File: src/rtl/mult_seq_ovf_if.sv
// Handshake and data bundle for the sequential multiplier.
// The master drives the start strobe and operands; the slave returns the product and status.
interface mult_seq_ovf_if #(
  parameter int WIDTH = 32
);
  logic             ctrl_MULT;
  logic             mode_unsigned;
  logic [WIDTH-1:0] data_operandA;
  logic [WIDTH-1:0] data_operandB;
  logic [WIDTH-1:0] data_result;
  logic [WIDTH-1:0] data_result_hi;
  logic             data_exception;
  logic             data_resultRDY;
  logic             busy;

  modport master (
    output ctrl_MULT, mode_unsigned, data_operandA, data_operandB,
    input  data_result, data_result_hi, data_exception, data_resultRDY, busy
  );

  modport slave (
    input  ctrl_MULT, mode_unsigned, data_operandA, data_operandB,
    output data_result, data_result_hi, data_exception, data_resultRDY, busy
  );
endinterface

File: src/rtl/mult_seq_ovf.sv
// Multicycle radix-2 Booth multiplier with exact overflow detection.
// Operands are widened by one bit so a single signed recurrence handles both
// signed and unsigned modes. Latency is WIDTH+1 cycles from accept to ready.
module mult_seq_ovf #(
  parameter int WIDTH = 32,
  parameter int CNT_W = $clog2(WIDTH + 2)
) (
  input logic          clock,
  input logic          reset,
  mult_seq_ovf_if.slave bus
);

  typedef enum logic [1:0] {IDLE, RUN, DONE} state_t;

  state_t                  state;
  logic        [CNT_W-1:0] cnt;
  logic signed [WIDTH+1:0] acc;
  logic signed [WIDTH+1:0] mcand;
  logic        [WIDTH:0]   mult;
  logic                    q;
  logic                    mode;

  logic signed [WIDTH+1:0] acc_sum;
  logic signed [WIDTH+1:0] acc_n;
  logic        [WIDTH:0]   mult_n;
  logic                    q_n;
  logic      [2*WIDTH-1:0] prod;

  logic [WIDTH-1:0] res_lo;
  logic [WIDTH-1:0] res_hi;
  logic             res_exc;
  logic             res_rdy;
  logic             busy_r;

  // Widen an operand by one bit: zero-extend for unsigned, sign-extend for signed.
  function automatic logic [WIDTH:0] ext_op(input logic [WIDTH-1:0] v, input logic uns);
    return uns ? {1'b0, v} : {v[WIDTH-1], v};
  endfunction

  // Exact overflow: signed needs the top WIDTH+1 bits uniform; unsigned needs a zero high word.
  function automatic logic ovf_check(input logic [2*WIDTH-1:0] p, input logic uns);
    if (uns)
      return |p[2*WIDTH-1:WIDTH];
    else
      return (|p[2*WIDTH-1:WIDTH-1]) && !(&p[2*WIDTH-1:WIDTH-1]);
  endfunction

  // One Booth step (add/subtract/no-op on {mult[0], q}) followed by an arithmetic right shift.
  always_comb begin
    acc_sum = acc;
    case ({mult[0], q})
      2'b01:   acc_sum = acc + mcand;
      2'b10:   acc_sum = acc - mcand;
      default: acc_sum = acc;
    endcase
    acc_n  = {acc_sum[WIDTH+1], acc_sum[WIDTH+1:1]};
    mult_n = {acc_sum[0], mult[WIDTH:1]};
    q_n    = mult[0];
    prod   = {acc_n[WIDTH-2:0], mult_n};
  end

  // Control FSM and datapath registers; outputs are loaded on the final step edge.
  always_ff @(posedge clock) begin
    if (reset) begin
      state   <= IDLE;
      cnt     <= '0;
      acc     <= '0;
      mcand   <= '0;
      mult    <= '0;
      q       <= 1'b0;
      mode    <= 1'b0;
      res_lo  <= '0;
      res_hi  <= '0;
      res_exc <= 1'b0;
      res_rdy <= 1'b0;
      busy_r  <= 1'b0;
    end else begin
      res_rdy <= 1'b0;
      case (state)
        IDLE, DONE: begin
          if (bus.ctrl_MULT) begin
            logic [WIDTH:0] a_ext;
            a_ext  = ext_op(bus.data_operandA, bus.mode_unsigned);
            mcand  <= {a_ext[WIDTH], a_ext};
            mult   <= ext_op(bus.data_operandB, bus.mode_unsigned);
            mode   <= bus.mode_unsigned;
            acc    <= '0;
            q      <= 1'b0;
            cnt    <= '0;
            busy_r <= 1'b1;
            state  <= RUN;
          end else begin
            state <= IDLE;
          end
        end
        RUN: begin
          acc  <= acc_n;
          mult <= mult_n;
          q    <= q_n;
          cnt  <= cnt + CNT_W'(1);
          if (cnt == CNT_W'(WIDTH)) begin
            res_lo  <= prod[WIDTH-1:0];
            res_hi  <= prod[2*WIDTH-1:WIDTH];
            res_exc <= ovf_check(prod, mode);
            res_rdy <= 1'b1;
            busy_r  <= 1'b0;
            state   <= DONE;
          end
        end
        default: state <= IDLE;
      endcase
    end
  end

  assign bus.data_result    = res_lo;
  assign bus.data_result_hi = res_hi;
  assign bus.data_exception = res_exc;
  assign bus.data_resultRDY = res_rdy;
  assign bus.busy           = busy_r;

endmodule

File: src/flat_wrapper.sv
// flat-port wrapper written by rule: the top's interface ports become plain ports
module mult_seq_ovf_flat 
#(
  parameter int WIDTH = 32,
  parameter int CNT_W = $clog2(WIDTH + 2)
)
  (clock, reset, bus_ctrl_MULT, bus_mode_unsigned, bus_data_operandA, bus_data_operandB, bus_data_result, bus_data_result_hi, bus_data_exception, bus_data_resultRDY, bus_busy);
  mult_seq_ovf_if #(.WIDTH(WIDTH)) bus_i ();
  input logic clock;
  input logic reset;
  input wire logic [$bits(bus_i.ctrl_MULT)-1:0] bus_ctrl_MULT;
  input wire logic [$bits(bus_i.mode_unsigned)-1:0] bus_mode_unsigned;
  input wire logic [$bits(bus_i.data_operandA)-1:0] bus_data_operandA;
  input wire logic [$bits(bus_i.data_operandB)-1:0] bus_data_operandB;
  output wire logic [$bits(bus_i.data_result)-1:0] bus_data_result;
  output wire logic [$bits(bus_i.data_result_hi)-1:0] bus_data_result_hi;
  output wire logic [$bits(bus_i.data_exception)-1:0] bus_data_exception;
  output wire logic [$bits(bus_i.data_resultRDY)-1:0] bus_data_resultRDY;
  output wire logic [$bits(bus_i.busy)-1:0] bus_busy;
  assign bus_i.ctrl_MULT = bus_ctrl_MULT;
  assign bus_i.mode_unsigned = bus_mode_unsigned;
  assign bus_i.data_operandA = bus_data_operandA;
  assign bus_i.data_operandB = bus_data_operandB;
  assign bus_data_result = bus_i.data_result;
  assign bus_data_result_hi = bus_i.data_result_hi;
  assign bus_data_exception = bus_i.data_exception;
  assign bus_data_resultRDY = bus_i.data_resultRDY;
  assign bus_busy = bus_i.busy;
  mult_seq_ovf #(.WIDTH(WIDTH), .CNT_W(CNT_W)) u_core (.clock(clock), .reset(reset), .bus(bus_i));
endmodule
File: config.mk
export PLATFORM = asap7
export DESIGN_NAME = mult_seq_ovf_flat
export DESIGN_NICKNAME = d
export VERILOG_FILES = /design/src/rtl/mult_seq_ovf_if.sv /design/src/rtl/mult_seq_ovf.sv /design/src/flat_wrapper.sv
export SDC_FILE = /design/constraint.sdc
export NUM_CORES = 1
export LEC_CHECK = 0
export BUFFER_PORTS_ARGS = -buffer_cell BUFx2_ASAP7_75t_R
export CAP_MARGIN = 10
export CORE_MARGIN = 0.5
export CORE_UTILIZATION = 30
export CORNER = WC
export CTS_CLUSTER_SIZE = 14
export DETAILED_ROUTE_END_ITERATION = 10
export SLEW_MARGIN = 20
export SYNTH_ARGS = -nofsm -noshare
export SYNTH_HDL_FRONTEND = slang
export SYNTH_SLANG_ARGS = --single-unit
export TNS_END_PERCENT = 1
File: constraint.sdc
# times in ps, capacitances in fF
create_clock -name clock -period 1050 [get_ports clock]
set_input_delay 52.5 -clock clock [delete_from_list [all_inputs] [get_ports clock]]
set_output_delay 52.5 -clock clock [all_outputs]
set_load 0.5 [all_outputs]
File: asap7_excerpts/config.mk
# Excerpt of asap7/config.mk
# The design's config.mk overrides what is set with ?=.
export DONT_USE_CELLS          = *x1p*_ASAP7* *xp*_ASAP7*
export DONT_USE_CELLS          += SDF* ICG*
export MIN_ROUTING_LAYER       ?= M2
export MIN_CLK_ROUTING_LAYER   ?= M4
export MAX_ROUTING_LAYER       ?= M7
File: asap7_excerpts/tech.lef
# Excerpt of asap7/lef/asap7_tech_1x_201209.lef
LAYER M1
  TYPE ROUTING ;
  DIRECTION VERTICAL ;
  PITCH 0.036 ;
  WIDTH 0.018 ;
END M1
LAYER M2
  TYPE ROUTING ;
  DIRECTION HORIZONTAL ;
  WIDTH 0.018 ;
  PITCH 0.045 0.036 ;
END M2
LAYER M3
  TYPE ROUTING ;
  DIRECTION VERTICAL ;
  PITCH 0.036 ;
  WIDTH 0.018 ;
END M3
LAYER M4
  TYPE ROUTING ;
  DIRECTION HORIZONTAL ;
  PITCH 0.048 ;
  WIDTH 0.024 ;
END M4
LAYER M5
  TYPE ROUTING ;
  DIRECTION VERTICAL ;
  PITCH 0.048 ;
  WIDTH 0.024 ;
END M5
LAYER M6
  TYPE ROUTING ;
  DIRECTION HORIZONTAL ;
  PITCH 0.064 ;
  WIDTH 0.032 ;
END M6
LAYER M7
  TYPE ROUTING ;
  DIRECTION VERTICAL ;
  PITCH 0.064 ;
  WIDTH 0.032 ;
  TYPE ROUTING ;
  DIRECTION VERTICAL ;
END M7
# Excerpt of asap7/lef/asap7sc7p5t_28_R_1x_220121a.lef
SITE asap7sc7p5t
  CLASS CORE ;
  SIZE 0.054 BY 0.270 ;
END asap7sc7p5t
File: asap7_excerpts/setRC.tcl
# Excerpt of asap7/setRC.tcl
# kohm/um and fF/um, for estimates until the routed wires are extracted.
set_layer_rc -layer M2 -resistance 4.62311E-02 -capacitance 1.84542E-01
set_layer_rc -layer M3 -resistance 3.63251E-02 -capacitance 1.53955E-01
set_layer_rc -layer M4 -resistance 2.03083E-02 -capacitance 1.89434E-01
set_layer_rc -layer M5 -resistance 1.93005E-02 -capacitance 1.71593E-01
set_layer_rc -layer M6 -resistance 1.18619E-02 -capacitance 1.76146E-01
set_layer_rc -layer M7 -resistance 1.25311E-02 -capacitance 1.47030E-01
set_wire_rc -signal -resistance 3.23151E-02 -capacitance 1.73323E-01
set_wire_rc -clock -resistance 5.13971E-02 -capacitance 1.44549E-01
File: asap7_excerpts/cells.lib
/* Excerpt of the cell library that the flow read, with its values unchanged. Cells: for some kinds
   of gate, the type with the most instances after synthesis of the first run. It also covers part
   of the worst setup path after synthesis of the first run. Delay tables are given for some arcs of
   that path. Of an arc's conditions, only those that set its delay on the path are kept. Units and
   nominal conditions, the same in each file, are given once. Everything else is left out. */
/* asap7/lib/NLDM/asap7sc7p5t_AO_RVT_SS_nldm_211120.lib.gz */
library (asap7sc7p5t_AO_RVT_SS_nldm_211120) {
  delay_model : table_lookup;
  capacitive_load_unit (1,ff);
  leakage_power_unit : "1pW";
  time_unit : "1ps";
  voltage_unit : "1V";
  input_threshold_pct_fall : 50;
  input_threshold_pct_rise : 50;
  nom_temperature : 100;
  nom_voltage : 0.63;
  output_threshold_pct_fall : 50;
  output_threshold_pct_rise : 50;
  slew_lower_threshold_pct_fall : 10;
  slew_lower_threshold_pct_rise : 10;
  slew_upper_threshold_pct_fall : 90;
  slew_upper_threshold_pct_rise : 90;
  operating_conditions (PVT_0P63V_100C) {
    process : 1;
    temperature : 100;
    voltage : 0.63;
  }
  lu_table_template (delay_template_7x7_x1) {
    variable_1 : input_net_transition;
    variable_2 : total_output_net_capacitance;
  }
  cell (AO31x2_ASAP7_75t_R) {
    area : 0.23328;
    pin (Y) {
      direction : output;
      function : "(A1 * A2 * A3) + (B)";
      timing () {
        related_pin : "A3";
        timing_sense : positive_unate;
        timing_type : combinational;
        cell_fall (delay_template_7x7_x1) {
          index_1 ("5, 10, 20, 40, 80, 160, 320");
          index_2 ("1.44, 2.88, 5.76, 11.52, 23.04, 46.08, 92.16");
          values ( \
            "29.7745, 34.4412, 42.3837, 56.9007, 85.0635, 140.993, 252.595", \
            "31.2387, 35.9049, 43.8496, 58.3646, 86.5347, 142.458, 254.062", \
            "33.8315, 38.491, 46.4434, 60.9654, 89.1352, 145.064, 256.667", \
            "38.6622, 43.3388, 51.314, 65.8248, 94.0005, 149.931, 261.537", \
            "45.8574, 50.7646, 58.9492, 73.6473, 101.865, 157.798, 269.416", \
            "55.4062, 60.6162, 69.1696, 84.1008, 112.475, 168.423, 280.051", \
            "68.3001, 74.1895, 83.2942, 98.6583, 127.26, 183.41, 295.225" \
          );
        }
      }
    }
    pin (A1) {
      direction : input;
      capacitance : 1.02485;
    }
    pin (A2) {
      direction : input;
      capacitance : 0.952211;
    }
    pin (A3) {
      direction : input;
      capacitance : 0.942882;
    }
    pin (B) {
      direction : input;
      capacitance : 0.85922;
    }
  }
}
/* asap7/lib/NLDM/asap7sc7p5t_INVBUF_RVT_SS_nldm_220122.lib.gz */
library (asap7sc7p5t_INVBUF_RVT_SS_nldm_211120) {
  cell (BUFx2_ASAP7_75t_R) {
    area : 0.0729;
    leakage_power () {
      value : 1885.9;
    }
    pin (Y) {
      direction : output;
      function : "A";
    }
    pin (A) {
      direction : input;
      capacitance : 0.5065;
    }
  }
  cell (INVx1_ASAP7_75t_R) {
    area : 0.04374;
    leakage_power () {
      value : 707.158;
    }
    pin (Y) {
      direction : output;
      function : "!A";
    }
    pin (A) {
      direction : input;
      capacitance : 0.578766;
    }
  }
}
/* asap7/lib/NLDM/asap7sc7p5t_OA_RVT_SS_nldm_211120.lib.gz */
library (asap7sc7p5t_OA_RVT_SS_nldm_211120) {
  cell (OA211x2_ASAP7_75t_R) {
    area : 0.11664;
    leakage_power () {
      value : 2244.72;
    }
    pin (Y) {
      direction : output;
      function : "(A1 * B * C) + (A2 * B * C)";
    }
    pin (A1) {
      direction : input;
      capacitance : 0.452518;
    }
    pin (A2) {
      direction : input;
      capacitance : 0.481403;
    }
    pin (B) {
      direction : input;
      capacitance : 0.364942;
    }
    pin (C) {
      direction : input;
      capacitance : 0.375156;
    }
  }
}
/* asap7/lib/NLDM/asap7sc7p5t_SEQ_RVT_SS_nldm_220123.lib */
library (asap7sc7p5t_SEQ_RVT_SS_nldm_220123) {
  cell (DFFHQNx1_ASAP7_75t_R) {
    area : 0.2916;
    leakage_power () {
      value : 3148.24;
    }
    pin (QN) {
      direction : output;
      function : "IQN";
    }
    pin (CLK) {
      direction : input;
      capacitance : 0.446638;
    }
    pin (D) {
      direction : input;
      capacitance : 0.524726;
    }
    ff (IQN,IQNN) {
      clocked_on : "CLK";
      next_state : "!D";
    }
  }
}
/* asap7/lib/NLDM/asap7sc7p5t_SIMPLE_RVT_SS_nldm_211120.lib.gz */
library (asap7sc7p5t_SIMPLE_RVT_SS_nldm_211120) {
  lu_table_template (delay_template_7x7_x1) {
    variable_1 : input_net_transition;
    variable_2 : total_output_net_capacitance;
  }
  cell (FAx1_ASAP7_75t_R) {
    area : 0.20412;
    pin (CON) {
      direction : output;
      function : "(!A * !B) + (!A * !CI) + (!B * !CI)";
      timing () {
        related_pin : "B";
        timing_sense : negative_unate;
        timing_type : combinational;
        when : "(A * !CI)";
        cell_fall (delay_template_7x7_x1) {
          index_1 ("5, 10, 20, 40, 80, 160, 320");
          index_2 ("0.72, 1.44, 2.88, 5.76, 11.52, 23.04, 46.08");
          values ( \
            "22.4588, 28.977, 41.7953, 67.0222, 117.273, 217.673, 418.166", \
            "23.9344, 30.4979, 43.3284, 68.6762, 118.922, 219.25, 419.822", \
            "27.1778, 33.797, 46.5615, 71.9122, 122.16, 222.552, 423.086", \
            "33.8558, 40.5601, 53.4669, 78.4952, 128.978, 229.143, 429.598", \
            "44.6751, 53.2477, 67.4254, 92.7212, 143.199, 243.476, 443.28", \
            "59.0728, 70.7241, 89.9489, 120.46, 170.88, 270.943, 471.08", \
            "78.7214, 94.3985, 120.007, 161.553, 225.56, 325.76, 524.964" \
          );
        }
      }
    }
    pin (SN) {
      direction : output;
      function : "(A * B * !CI) + (A * !B * CI) + (!A * B * CI) + (!A * !B * !CI)";
    }
    pin (A) {
      direction : input;
      capacitance : 1.68142;
    }
    pin (B) {
      direction : input;
      capacitance : 1.83977;
    }
    pin (CI) {
      direction : input;
      capacitance : 1.3961;
    }
  }
  cell (OR5x1_ASAP7_75t_R) {
    area : 0.11664;
    pin (Y) {
      direction : output;
      function : "(A) + (B) + (C) + (D) + (E)";
      timing () {
        related_pin : "E";
        timing_sense : positive_unate;
        timing_type : combinational;
        cell_fall (delay_template_7x7_x1) {
          index_1 ("5, 10, 20, 40, 80, 160, 320");
          index_2 ("0.72, 1.44, 2.88, 5.76, 11.52, 23.04, 46.08");
          values ( \
            "70.6392, 77.7301, 88.9244, 106.953, 137.914, 195.008, 306.718", \
            "71.802, 78.8959, 90.0949, 108.141, 139.049, 196.184, 307.888", \
            "73.7134, 80.7947, 91.9709, 110.042, 140.961, 198.074, 309.776", \
            "76.7967, 83.8743, 95.0801, 113.129, 144.065, 201.161, 312.884", \
            "81.9727, 89.0235, 100.183, 118.266, 149.24, 206.321, 318.036", \
            "88.1221, 95.5176, 107.078, 125.597, 156.849, 214.146, 325.878", \
            "95.083, 102.879, 114.881, 134.086, 166.15, 224.027, 336.241" \
          );
        }
      }
    }
    pin (A) {
      direction : input;
      capacitance : 0.483058;
    }
    pin (B) {
      direction : input;
      capacitance : 0.434739;
    }
    pin (C) {
      direction : input;
      capacitance : 0.433194;
    }
    pin (D) {
      direction : input;
      capacitance : 0.434474;
    }
    pin (E) {
      direction : input;
      capacitance : 0.47167;
    }
  }
}
---- The excerpt's cells in the synthesized netlist of the first run ----
cells by type
  library cell                   count  area (um^2)
  BUFx2                          204    14.872
  DFFHQNx1                       176    51.322
  INVx1                          158    6.911
  OA211x2                        123    14.347
  OR5x1                          22     2.566
  AO31x2                         6      1.400
  FAx1                           1      0.204
  types not in the excerpt (44)  1,092  121.670
  all cells                      1,782  213.291

---- Worst setup path after synthesis of the first run, arc by arc ----
No wires, ideal clock.
launch
  path type ............................... reg-to-reg
  launch clock arrival .................... 0.0 ps
arcs
  library cell  pins       edge in and out  slew at the input (ps)  fanout  output load (fF)  arc delay (ps)
  DFFHQNx1      CLK to QN  rise to fall     0.0                     5       3.06              89.7
  INVx2         A to Y     fall to rise     56.6                    8       3.64              32.8
  AND2x2        B to Y     rise to rise     39.8                    2       1.01              37.4
  BUFx2         A to Y     rise to rise     16.2                    10      6.05              44.4
  BUFx2         A to Y     rise to rise     48.3                    10      8.28              62.0
  OA21x2        A2 to Y    rise to rise     64.2                    1       0.46              42.7
  OR2x2         A to Y     rise to rise     14.3                    1       1.84              31.5
  FAx1          B to CON   rise to fall     20.1                    3       2.40              42.4
  INVx1         A to Y     fall to rise     67.2                    4       2.68              44.0
  NOR2x1        B to Y     rise to fall     54.2                    1       0.84              24.2
  AOI211x1      A2 to Y    fall to rise     23.0                    3       1.78              34.1
  AOI211x1      B to Y     rise to fall     55.8                    2       1.02              28.3
  OR4x1         C to Y     fall to fall     41.3                    4       2.80              78.3
  AO31x2        A3 to Y    fall to fall     43.4                    5       2.84              43.8
  AO32x1        A3 to Y    fall to fall     21.3                    2       1.62              55.2
  AND4x1        C to Y     fall to fall     27.4                    2       1.40              34.2
  OR5x1         E to Y     fall to fall     19.5                    1       0.47              71.2
  OR5x1         E to Y     fall to fall     23.4                    1       0.43              71.4
  OR5x1         D to Y     fall to fall     22.9                    1       0.43              70.3
  OR5x1         C to Y     fall to fall     22.9                    1       0.50              68.5
  AND3x2        B to Y     fall to fall     23.7                    1       0.52              29.0
at the end point
  data arrival time ....................... 1,035.4 ps
  required time ........................... 1,041.8 ps
  slack ................................... 6.4 ps

==> reports/results.txt, run 1 <==
Crit path top cell by count - OR5x1
n_diodes - 0
Total Wirelength - 5.62 mm
Power Total - 0.521 mW
Startpoint Class - register
Worst path depth - 17
CP max stage cell - DFFHQNx1
GRT Util Overall - 0.0872
dpl hpwl - 4.29 mm
DRT Pass-1 Iters - 4
synth cell count leaders - 204 x BUFx2, 176 x DFFHQNx1, 158 x INVx1, 123 x OA211x2, 110 x NAND2x1
Routed wire per std cell - 2.71 um
initial drt markers - 399
R2R cell count - 17
critical path's largest stage delay - 106 ps
die area - 765 um^2
Multi-input gate area - 138 um^2
fillcell total - 3296
register area - 51.4 um^2
Crit. End Element - register
Setup-failing EPs final - 0
top_reg_cell synth - DFFHQNx1
top post-synthesis cells by area - DFFHQNx1 24%, BUFx2 7.0%, OA211x2 6.7%
clock slew at reported path FFs - 21 ps
Distinct cells, synth - 51
# Post-CTS Setup Buffers - 0
CTS Buffer Depth - 2
fin area - 231 um^2
Initial Util - 0.303
Worst path top cell family by delay - simple AND/OR/NAND/NOR gates
Post-Syn Instances - 1782
proportion of layout cells with a drive suffix above 1 - 0.420
Ys Warns - 1
root buf cell - BUFx8
die width - 27.7 um
DIE HEIGHT - 27.7 um
CTS tree - done
ys async rst share - 0
syn nets - 1851
H-tree depth - 4
nets@finish - 1886
Slew Viols, Final - 0
relative slew slack - 0.240
Final Hold Fails - 0
Hold/Removal Path Class - in -> reg
CTS buffer count - 17
CTS Sinks - 176
reported leakage power - 2990 nW
Routed Antenna Nets - 0
largest net degree at the start of global routing - 58
Vias - 16941
global-route wire length before repair - 8.44 mm
fin crit period - 999 ps
WP data required - 1160 ps
Worst Tran Pin Value - 243 ps
synthesized area per cell - 0.120 um^2
sequential-to-total area share from yosys stat - 0.241
vias in the first global route - 15309
Hold Path Depth - 3
flops & latches, synth - 176
IO Port Bufs - 134
Core Footprint - 704 um^2
Via-to-Cell Ratio - 8.16
Data arrival, critical path - 1110 ps
crit path cell chain - INVx1 -> OA211x2 -> OR2x2 -> FAx1 -> INVx1 -> NOR2x1 -> AOI211x1 -> AOI211x1 -> OR4x1 -> AO31x2 -> AO32x1 -> AND4x1 -> OR5x1 -> OR5x1 -> OR5x1 -> OR5x1 -> AND3x2
VDD IR max - 1670 uV
clock latency on the worst-skew pair - 121 ps
CP max FO - 7
maxcap violations - 0
GR Overflow Total - 0
top-count cell post-synth - BUFx2
fmax - 1000 MHz
Total Neg Setup Slack - 0 ps
Synth area leader - DFFHQNx1
Core Util, Final - 0.328
Post-Syn Area - 213 um^2
Synth top area share - 0.241
Buf/Inv on CP - 2
gp weighted congestion - 0.585
Layout area overhead - 8.31%
dpl cell area - 218 um^2
pwr dens - 2250 nW/um^2
unrepaired setup endpoints after global routing - false
Boundary Pins - 135
status - finished clean
Setup Skew - 12.0 ps
Final period util - 0.952
# DRC - 0
CP Class - reg -> reg
row cnt - 98
## cells in the final DEF (no fill, tap or decap), drive strengths merged, types with 30 or more instances in the layout
cell	synthesis	final
BUF	218	254
DFFHQN	176	176
INV	159	163
OA211	123	123
NAND2	110	110
OA21	100	100
AO21	100	100
AND2	90	90
NOR2	80	80
AO32	61	61
XNOR2	54	54
AND4	50	50
OR3	47	47
OR2	47	47
AND3	47	47
OAI21	37	37
AOI21	30	30
## sequential cells by signal, indices dropped and copies added (netlist names), 2 cells and up
signal / count
u_core.state: 2
u_core.bus.data_result_hi: 32
u_core.mult: 33
u_core.mcand: 33
u_core.acc: 33
u_core.bus.data_result: 32
u_core.cnt: 6
## cell families (layout without fill, tap and decap cells)
| family | count (synthesis) | in the layout | synth area share |
|---|---|---|---|
| AOI/OAI and AO/OA | 580 | 580 | 0.333 |
| and+or+nand+nor | 562 | 562 | 0.252 |
| buffers and inverters | 377 | 425 | 0.110 |
| DFF | 176 | 176 | 0.241 |
| xor gates and xnor gates | 68 | 68 | 0.0513 |
| adders and majority gates | 19 | 19 | 0.0120 |
## per-stage QoR
stage | cells | setup WS [ps] | hold slack, ps
after floorplan | 1782 | 6.42 | 74.4
after global placement | 1986 | 80.4 | 77.2
after detailed placement | 1991 | 71.4 | 79.2
after CTS | 2074 | 60.1 | 0.220
after global routing | 2076 | 19.6 | 1.07
final | 2076 | 50.5 | 9.04
## path summary, 6_finish.rpt
kind / startpoint / to / slack [ps]
setup / recovery: u_core.mcand[0]$_SDFFE_PP0P_ / u_core.bus.data_exception$_SDFFE_PP0P_ / 51
hold / removal: bus_data_operandB[0] / u_core.mult[0]$_SDFFE_PP0P_ / 9
setup reg to reg: u_core.mcand[0]$_SDFFE_PP0P_ / u_core.bus.data_exception$_SDFFE_PP0P_ / 51
hold reg to reg: u_core.bus.data_result_hi[5]$_SDFFE_PP0P_ / u_core.bus.data_result_hi[5]$_SDFFE_PP0P_ / 79
## layout make-up
| type | count | share of cell area |
|---|---|---|
| clock inverter | 12 | 0.0137 |
| tap | 246 | 0.0311 |
| multi-input combinational | 1229 | 0.599 |
| sequential | 176 | 0.222 |
| inverter | 159 | 0.0304 |
| timing repair buffer | 234 | 0.0759 |
| clock buffer | 20 | 0.0273 |
## timing repair
item / 4_1_cts / 5_1_grt
setup endpoints to repair: 0 / 0
hold buffers: 51 / 2
gates resized for setup: 0 / 0
hold endpoints to repair: 52 / 1
## layer usage
layer | part of all wire | up-vias | track usage | wire length, um
M1 | - | 6429 | - | -
M2 | 0.39 | 9392 | 0.203 | 2200
M3 | 0.51 | 963 | 0.183 | 2860
M4 | 0.076 | 157 | 0.0173 | 428
M5 | 0.023 | 0 | 0.0186 | 127
M6 | 0 | 0 | 0 | 0
M7 | 0 | - | 0 | 0
## worst min-delay path, cell delays in order
cell,delay (ps)
BUFx2,23
AO32x1,32
OA21x2,40
## power by group
group          leakage, nW  switching, mW  internal (mW)
clock                  170         0.0808          0.110
sequential             460        0.00795          0.164
combinational         2360         0.0851         0.0692
total                 2990          0.174          0.344
No activity file was read; power rests on OpenSTA's default activity.
==> run 2, diff against run 1 <==
--- a/config.mk
+++ b/config.mk
@@ -7,11 +7,13 @@
 export LEC_CHECK = 0
 export BUFFER_PORTS_ARGS = -buffer_cell BUFx2_ASAP7_75t_R
 export CAP_MARGIN = 10
+export CORE_ASPECT_RATIO = 1.75
 export CORE_MARGIN = 0.5
-export CORE_UTILIZATION = 30
+export CORE_UTILIZATION = 33
 export CORNER = WC
 export CTS_CLUSTER_SIZE = 14
 export DETAILED_ROUTE_END_ITERATION = 10
+export PLACE_DENSITY_LB_ADDON = 0.3
 export SLEW_MARGIN = 20
 export SYNTH_ARGS = -nofsm -noshare
 export SYNTH_HDL_FRONTEND = slang
==> run 2 against run 1 <==
  * Register-to-register slack worse by 12 ps
  * Setup slack got worse by 12 ps
  * Sequential share of layout area is 0.10 points higher
  * Combinational power is essentially flat
  * Hold slack worse by 2.7 ps
  * Count of clock-buffer cells in the layout rose by 1
  * Clock skew increased by 5.4 ps
  * Core utilization is 3.0 points higher
  * Clock power decreased by 7%
  * Sequential power hardly changed
  * Power decreased by 2.7%
  * Largest cell class unchanged
==> reports/results.txt, run 2 (synthesized netlist as in run 1, its figures left out) <==
CP max FO - 7
final hold slack - 6.34 ps
Core Footprint - 642 um^2
nets@finish - 1885
Worst Tran Pin Value - 256 ps
Final period util - 0.963
dpl hpwl - 4.32 mm
die width - 20.2 um
relative slew slack - 0.199
Hold/Removal Path Class - in -> reg
R2R Path Start - u_core.mcand[0]$_SDFFE_PP0P_
Startpoint Class - register
DRT Pass-1 Iters - 4
clock latency on the worst-skew pair - 123 ps
Routed wire per std cell - 2.70 um
Initial Util - 0.332
largest net degree at the start of global routing - 93
Crit path top cell by count - OR5x1
gp weighted congestion - 0.600
proportion of layout cells with a drive suffix above 1 - 0.419
CTS tree - done
startpoint of the worst hold path - bus_data_operandA[12]
maxcap violations - 0
status - finished clean
n_diodes - 0
Layout area overhead - 7.82%
vias in the first global route - 15017
global-route wire length before repair - 8.36 mm
CTS Buffer Depth - 2
Slew Viols, Final - 0
GR Overflow Total - 0
die area - 700 um^2
Total Wirelength - 5.60 mm
VDD IR max - 926 uV
CTS buffer count - 17
Buf/Inv on CP - 2
H-tree depth - 4
# DRC - 0
initial drt markers - 401
pwr dens - 2200 nW/um^2
Crit. End Element - register
Data arrival, critical path - 1117 ps
crit path cell chain - INVx1 -> OA211x2 -> OR2x2 -> FAx1 -> INVx1 -> NOR2x1 -> AOI211x1 -> AOI211x1 -> OR4x1 -> AO31x2 -> AO32x1 -> AND4x1 -> OR5x1 -> OR5x1 -> OR5x1 -> OR5x1 -> AND3x2
Core Util, Final - 0.358
Reg2Reg Setup Slack - 39 ps
critical path's largest stage delay - 105 ps
clock slew at reported path FFs - 22 ps
CTS Sinks - 176
GRT Util Overall - 0.0950
Vias - 16601
placed insts - 1990
Total Neg Setup Slack - 0 ps
Via-to-Cell Ratio - 8.00
Worst path top cell family by delay - simple AND/OR/NAND/NOR gates
commonest non-fill, non-tap cells in the layout - 221 x BUFx2, 174 x DFFHQNx1, 156 x INVx1, 123 x OA211x2, 110 x NAND2x1
Setup Skew - 17.4 ps
Boundary Pins - 135
Non-Filler Instances - 2076
fmax - 989 MHz
Setup-failing EPs final - 0
fin crit period - 1011 ps
Routed Antenna Nets - 0
root buf cell - BUFx8
IO Port Bufs - 134
reported leakage power - 2970 nW
DIE HEIGHT - 34.6 um
CP max stage cell - DFFHQNx1
# Post-CTS Setup Buffers - 0
WP data required - 1156 ps
unrepaired setup endpoints after global routing - false
CP Class - reg -> reg
most common cell after layout, fill and taps aside - BUFx2
largest registers - u_core.acc: 33 flops, u_core.mcand: 33 flops, u_core.mult: 33 flops
row cnt - 124
Final Hold Fails - 0
Worst Setup SP - u_core.mcand[0]$_SDFFE_PP0P_
run 2: power by group:
| group | switching [mW] | internal [mW] |
|---|---|---|
| combinational | 0.0858 | 0.0695 |
| sequential | 0.00759 | 0.165 |
| clock | 0.0730 | 0.104 |
| total | 0.166 | 0.338 |
run 2: worst register-to-register path, stage delays in order, from the launching register on:
cell and delay, ps:
DFFHQNx1 105, INVx1 48, OA211x2 53, OR2x2 34, FAx1 47, INVx1 50, NOR2x1 27, AOI211x1 37
AOI211x1 35, OR4x1 83, AO31x2 48, AO32x1 62, AND4x1 39, OR5x1 74, OR5x1 76, OR5x1 76
OR5x1 71, AND3x2 30
run 2: layout make-up:
cell class / instances / area, um^2
fillers: 3095 / 412
multi-input cells: 1229 / 138
flip-flops and latches: 176 / 51.4
repair buffers: 233 / 17.8
well taps: 248 / 7.23
inverters: 159 / 7.03
clock buffers: 21 / 6.18
clock inverters: 10 / 1.91
run 2: per-stage QoR:
| step | setup slack, ps | total power, mW | area (um^2) |
|---|---|---|---|
| 6_report | 38.8 | 0.507 | 230 |
| 3_5_place_dp | 59.8 | 0.331 | 217 |
| 3_3_place_gp | 72.8 | 0.330 | 217 |
| 5_1_grt | 4.86 | 0.520 | 230 |
| 4_1_cts | 47.6 | 0.507 | 229 |
| 2_1_floorplan | 6.42 | 0.313 | 213 |
run 2: final timing paths:
check                                                   end  cells past startpoint
hold reg to reg   u_core.bus.data_result_hi[4]$_SDFFE_PP0P_                      1
setup reg to reg     u_core.bus.data_exception$_SDFFE_PP0P_                     17
hold / removal                u_core.mcand[12]$_SDFFE_PP0P_                      3
setup / recovery     u_core.bus.data_exception$_SDFFE_PP0P_                     17
run 2: what timing repair did:
action / in CTS / in global routing
endpoints found under the hold margin: 47 / 7
resized for setup: 0 / 0
hold buffers: 46 / 7
run 2: per-layer routing:
| metal | vias to the layer above | wire length [um] | GRT usage |
|---|---|---|---|
| M5 | 0 | 132 | 0.0226 |
| M4 | 73 | 350 | 0.0153 |
| M2 | 9269 | 2070 | 0.199 |
| M3 | 831 | 3050 | 0.217 |
| M7 | - | 0 | 0 |
| M1 | 6428 | - | - |
| M6 | 0 | 0 | 0 |
==> run 3, diff against run 2 <==
--- a/config.mk
+++ b/config.mk
@@ -5,6 +5,7 @@
 export SDC_FILE = /design/constraint.sdc
 export NUM_CORES = 1
 export LEC_CHECK = 0
+export ABC_AREA = 1
 export BUFFER_PORTS_ARGS = -buffer_cell BUFx2_ASAP7_75t_R
 export CAP_MARGIN = 10
 export CORE_ASPECT_RATIO = 1.75
@@ -13,7 +14,7 @@
 export CORNER = WC
 export CTS_CLUSTER_SIZE = 14
 export DETAILED_ROUTE_END_ITERATION = 10
-export PLACE_DENSITY_LB_ADDON = 0.3
+export PLACE_DENSITY = 0.5
 export SLEW_MARGIN = 20
 export SYNTH_ARGS = -nofsm -noshare
 export SYNTH_HDL_FRONTEND = slang
==> run 3 against run 2 <==
  * Die area shrank 11%
  * Sequential cell count is the same
  * Largest cell class unchanged
  * Count of clock-buffer cells in the layout shrank 4
  * Critical path type unchanged
==> reports/results.txt, run 3 <==
CTS Sinks - 176
Data arrival, critical path - 1037 ps
commonest non-fill, non-tap cells in the layout - 278 x INVx1, 204 x BUFx2, 175 x DFFHQNx1, 171 x NAND2x1, 142 x NOR2x1
top_reg_cell synth - DFFHQNx1
cts hold-fix bufs - 56
Reg2Reg Setup Slack - 106 ps
die width - 19.1 um
clock slew at reported path FFs - 24 ps
gp weighted congestion - 0.612
register area - 51.3 um^2
CP max stage cell - DFFHQNx1
Slew Viols, Final - 0
# DRC - 0
Post-Syn Area - 189 um^2
startpoint of the worst hold path - bus_data_operandA[26]
Final Hold Fails - 0
reported leakage power - 2650 nW
pwr dens - 2300 nW/um^2
crit path cell chain - INVx1 -> NOR2x2 -> BUFx3 -> AO21x1 -> NAND2x2 -> NAND2x1 -> AOI21x1 -> NOR2x2 -> NAND2x1 -> NOR2x1 -> AND3x1 -> NAND2x1 -> NAND2x1 -> AOI211x1 -> OAI21x1 -> NAND2x1 -> INVx1 -> NAND3x1 -> NOR2x1 -> OAI21x1
VDD IR max - 1440 uV
R2R cell count - 20
Routed wire per std cell - 2.67 um
CTS tree - done
Synth top area share - 0.272
H-tree depth - 4
CP max FO - 15
global-route wire length before repair - 7.96 mm
top post-synthesis cells by area - DFFHQNx1 27%, NAND2x1 7.9%, AOI21x1 7.5%
IO Port Bufs - 134
Distinct cells, synth - 36
unrepaired setup endpoints after global routing - false
largest net degree at the start of global routing - 77
Post-Syn Instances - 1652
Ys Warns - 1
adder-cell area share of the yosys netlist - 0.00317
Core Footprint - 570 um^2
synth cell count leaders - 282 x INVx1, 176 x DFFHQNx1, 171 x NAND2x1, 142 x NOR2x1, 122 x AOI21x1
CTS Buffer Depth - 2
row cnt - 117
FF-to-FF End - u_core.bus.data_exception$_SDFFE_PP0P_
main combinational cell family by area after synthesis - compound AO/OA/AOI/OAI gates
Vias - 14205
Total Neg Setup Slack - 0 ps
Simple-Gate Fraction of Synth Area - 0.284
synthesized area per cell - 0.114 um^2
proportion of layout cells with a drive suffix above 1 - 0.292
Worst path depth - 20
fillcell total - 2962
vias in the first global route - 13741
n_diodes - 0
Worst Tran Pin Value - 222 ps
Routed Antenna Nets - 0
DIE HEIGHT - 32.6 um
cts repair resizes - 0
GR Overflow Total - 0
clock latency on the worst-skew pair - 119 ps
initial drt markers - 154
DRT Pass-1 Iters - 4
critical path's largest stage delay - 115 ps
Setup Skew - 11.4 ps
Initial Util - 0.331
Compound-Gate Fraction of Synth Area - 0.298
Via-to-Cell Ratio - 6.95
final critical-path setup slack - 106 ps
Setup WS pre-CTS - 104 ps
Buf/Inv on CP - 3
Hold/Removal Path Class - in -> reg
GRT Util Overall - 0.106
Setup-failing EPs final - 0
largest registers - u_core.acc: 33 flops, u_core.mcand: 33 flops, u_core.mult: 33 flops
dpl hpwl - 4.41 mm
nets@finish - 1865
maxcap violations - 0
root buf cell - BUFx8
syn nets - 1721
R2R Path Start - u_core.q$_SDFFE_PP0P_
Worst path top cell family by delay - simple AND/OR/NAND/NOR gates
Total Wirelength - 5.46 mm
Synth area leader - DFFHQNx1
WP data required - 1143 ps
Hold Path Depth - 3
flops & latches, synth - 176
Final period util - 0.899
CP Class - reg -> reg
ys async rst share - 0
fin crit period - 944 ps
fmax - 1060 MHz
CTS buffer count - 17
relative slew slack - 0.305
sequential-to-total area share from yosys stat - 0.272
Multi-input gate area - 118 um^2
die area - 623 um^2
Layout area overhead - 14.0%
Crit. End Element - register
top-count cell post-synth - INVx1
most common cell after layout, fill and taps aside - INVx1
# Post-CTS Setup Buffers - 0
xor and xnor area share after synthesis - 0.0393
Crit path top cell by count - NAND2x1
Boundary Pins - 135
Startpoint Class - register
hold worst-path end - u_core.mcand[26]$_SDFFE_PP0P_
status - finished clean
==> run 3: worst max-delay path by stage <==
stage	from	endpoint	slack (ps)
after floorplan	u_core.mcand[1]$_SDFFE_PP0P_	u_core.bus.data_exception$_SDFFE_PP0P_	235
after global placement	u_core.q$_SDFFE_PP0P_	u_core.bus.data_exception$_SDFFE_PP0P_	107
after detailed placement	u_core.q$_SDFFE_PP0P_	u_core.bus.data_exception$_SDFFE_PP0P_	104
after CTS	u_core.q$_SDFFE_PP0P_	u_core.bus.data_exception$_SDFFE_PP0P_	102
after global routing	u_core.q$_SDFFE_PP0P_	u_core.bus.data_exception$_SDFFE_PP0P_	71
final	u_core.q$_SDFFE_PP0P_	u_core.bus.data_exception$_SDFFE_PP0P_	106
==> run 3: area by class of cell <==
class	instances	share of cell area
Clock buffer	17	0.0247
Clock inverter	15	0.0210
Inverter	290	0.0600
Multi-Input combinational cell	1097	0.548
Sequential cell	176	0.239
Tap cell	234	0.0317
Timing Repair Buffer	214	0.0763
==> run 3: stage by stage <==
| step | hold slack [ps] | utilization | instances | instance area (um^2) | power [mW] |
|---|---|---|---|---|---|
| after floorplan | 69.6 | - | 1652 | 189 | 0.291 |
| after global placement | 83.4 | 0.352 | 1951 | 200 | 0.311 |
| after detailed placement | 80.4 | 0.352 | 1951 | 200 | 0.311 |
| after CTS | 0.913 | 0.376 | 2039 | 214 | 0.497 |
| after global routing | 1.18 | 0.378 | 2043 | 215 | 0.508 |
| final | 4.65 | 0.378 | 2043 | 215 | 0.495 |
==> run 3: kinds of logic (layout without fill, tap and decap cells) <==
group | Yosys count | after routing
simple gates | 550 | 550
compound gates | 497 | 497
buf+inv | 379 | 536
flops | 176 | 176
xor+xnor | 46 | 46
fa+ha+maj | 4 | 4
==> run 3: tightest hold or removal path, delay by kind of cell <==
family	cells	cell delay, ps
AOI/OAI and AO/OA	1	37
buffers and inverters	2	54
==> run 3: routing by layer <==
layer  up-vias  share of wire  wire length (um)  track usage
M7           -         0.0026                14      0.00240
M6           2              0                 0            0
M5           2          0.046               249       0.0378
M4         126          0.049               268       0.0221
M3         545           0.60              3290        0.268
M2        7879           0.30              1630        0.174
M1        5651              -                 -            -
==> run 3: power by group <==
part	internal [mW]	leakage (nW)	switching, mW
logic	0.0537	2030	0.0822
registers	0.164	459	0.00682
clock network	0.0979	161	0.0877
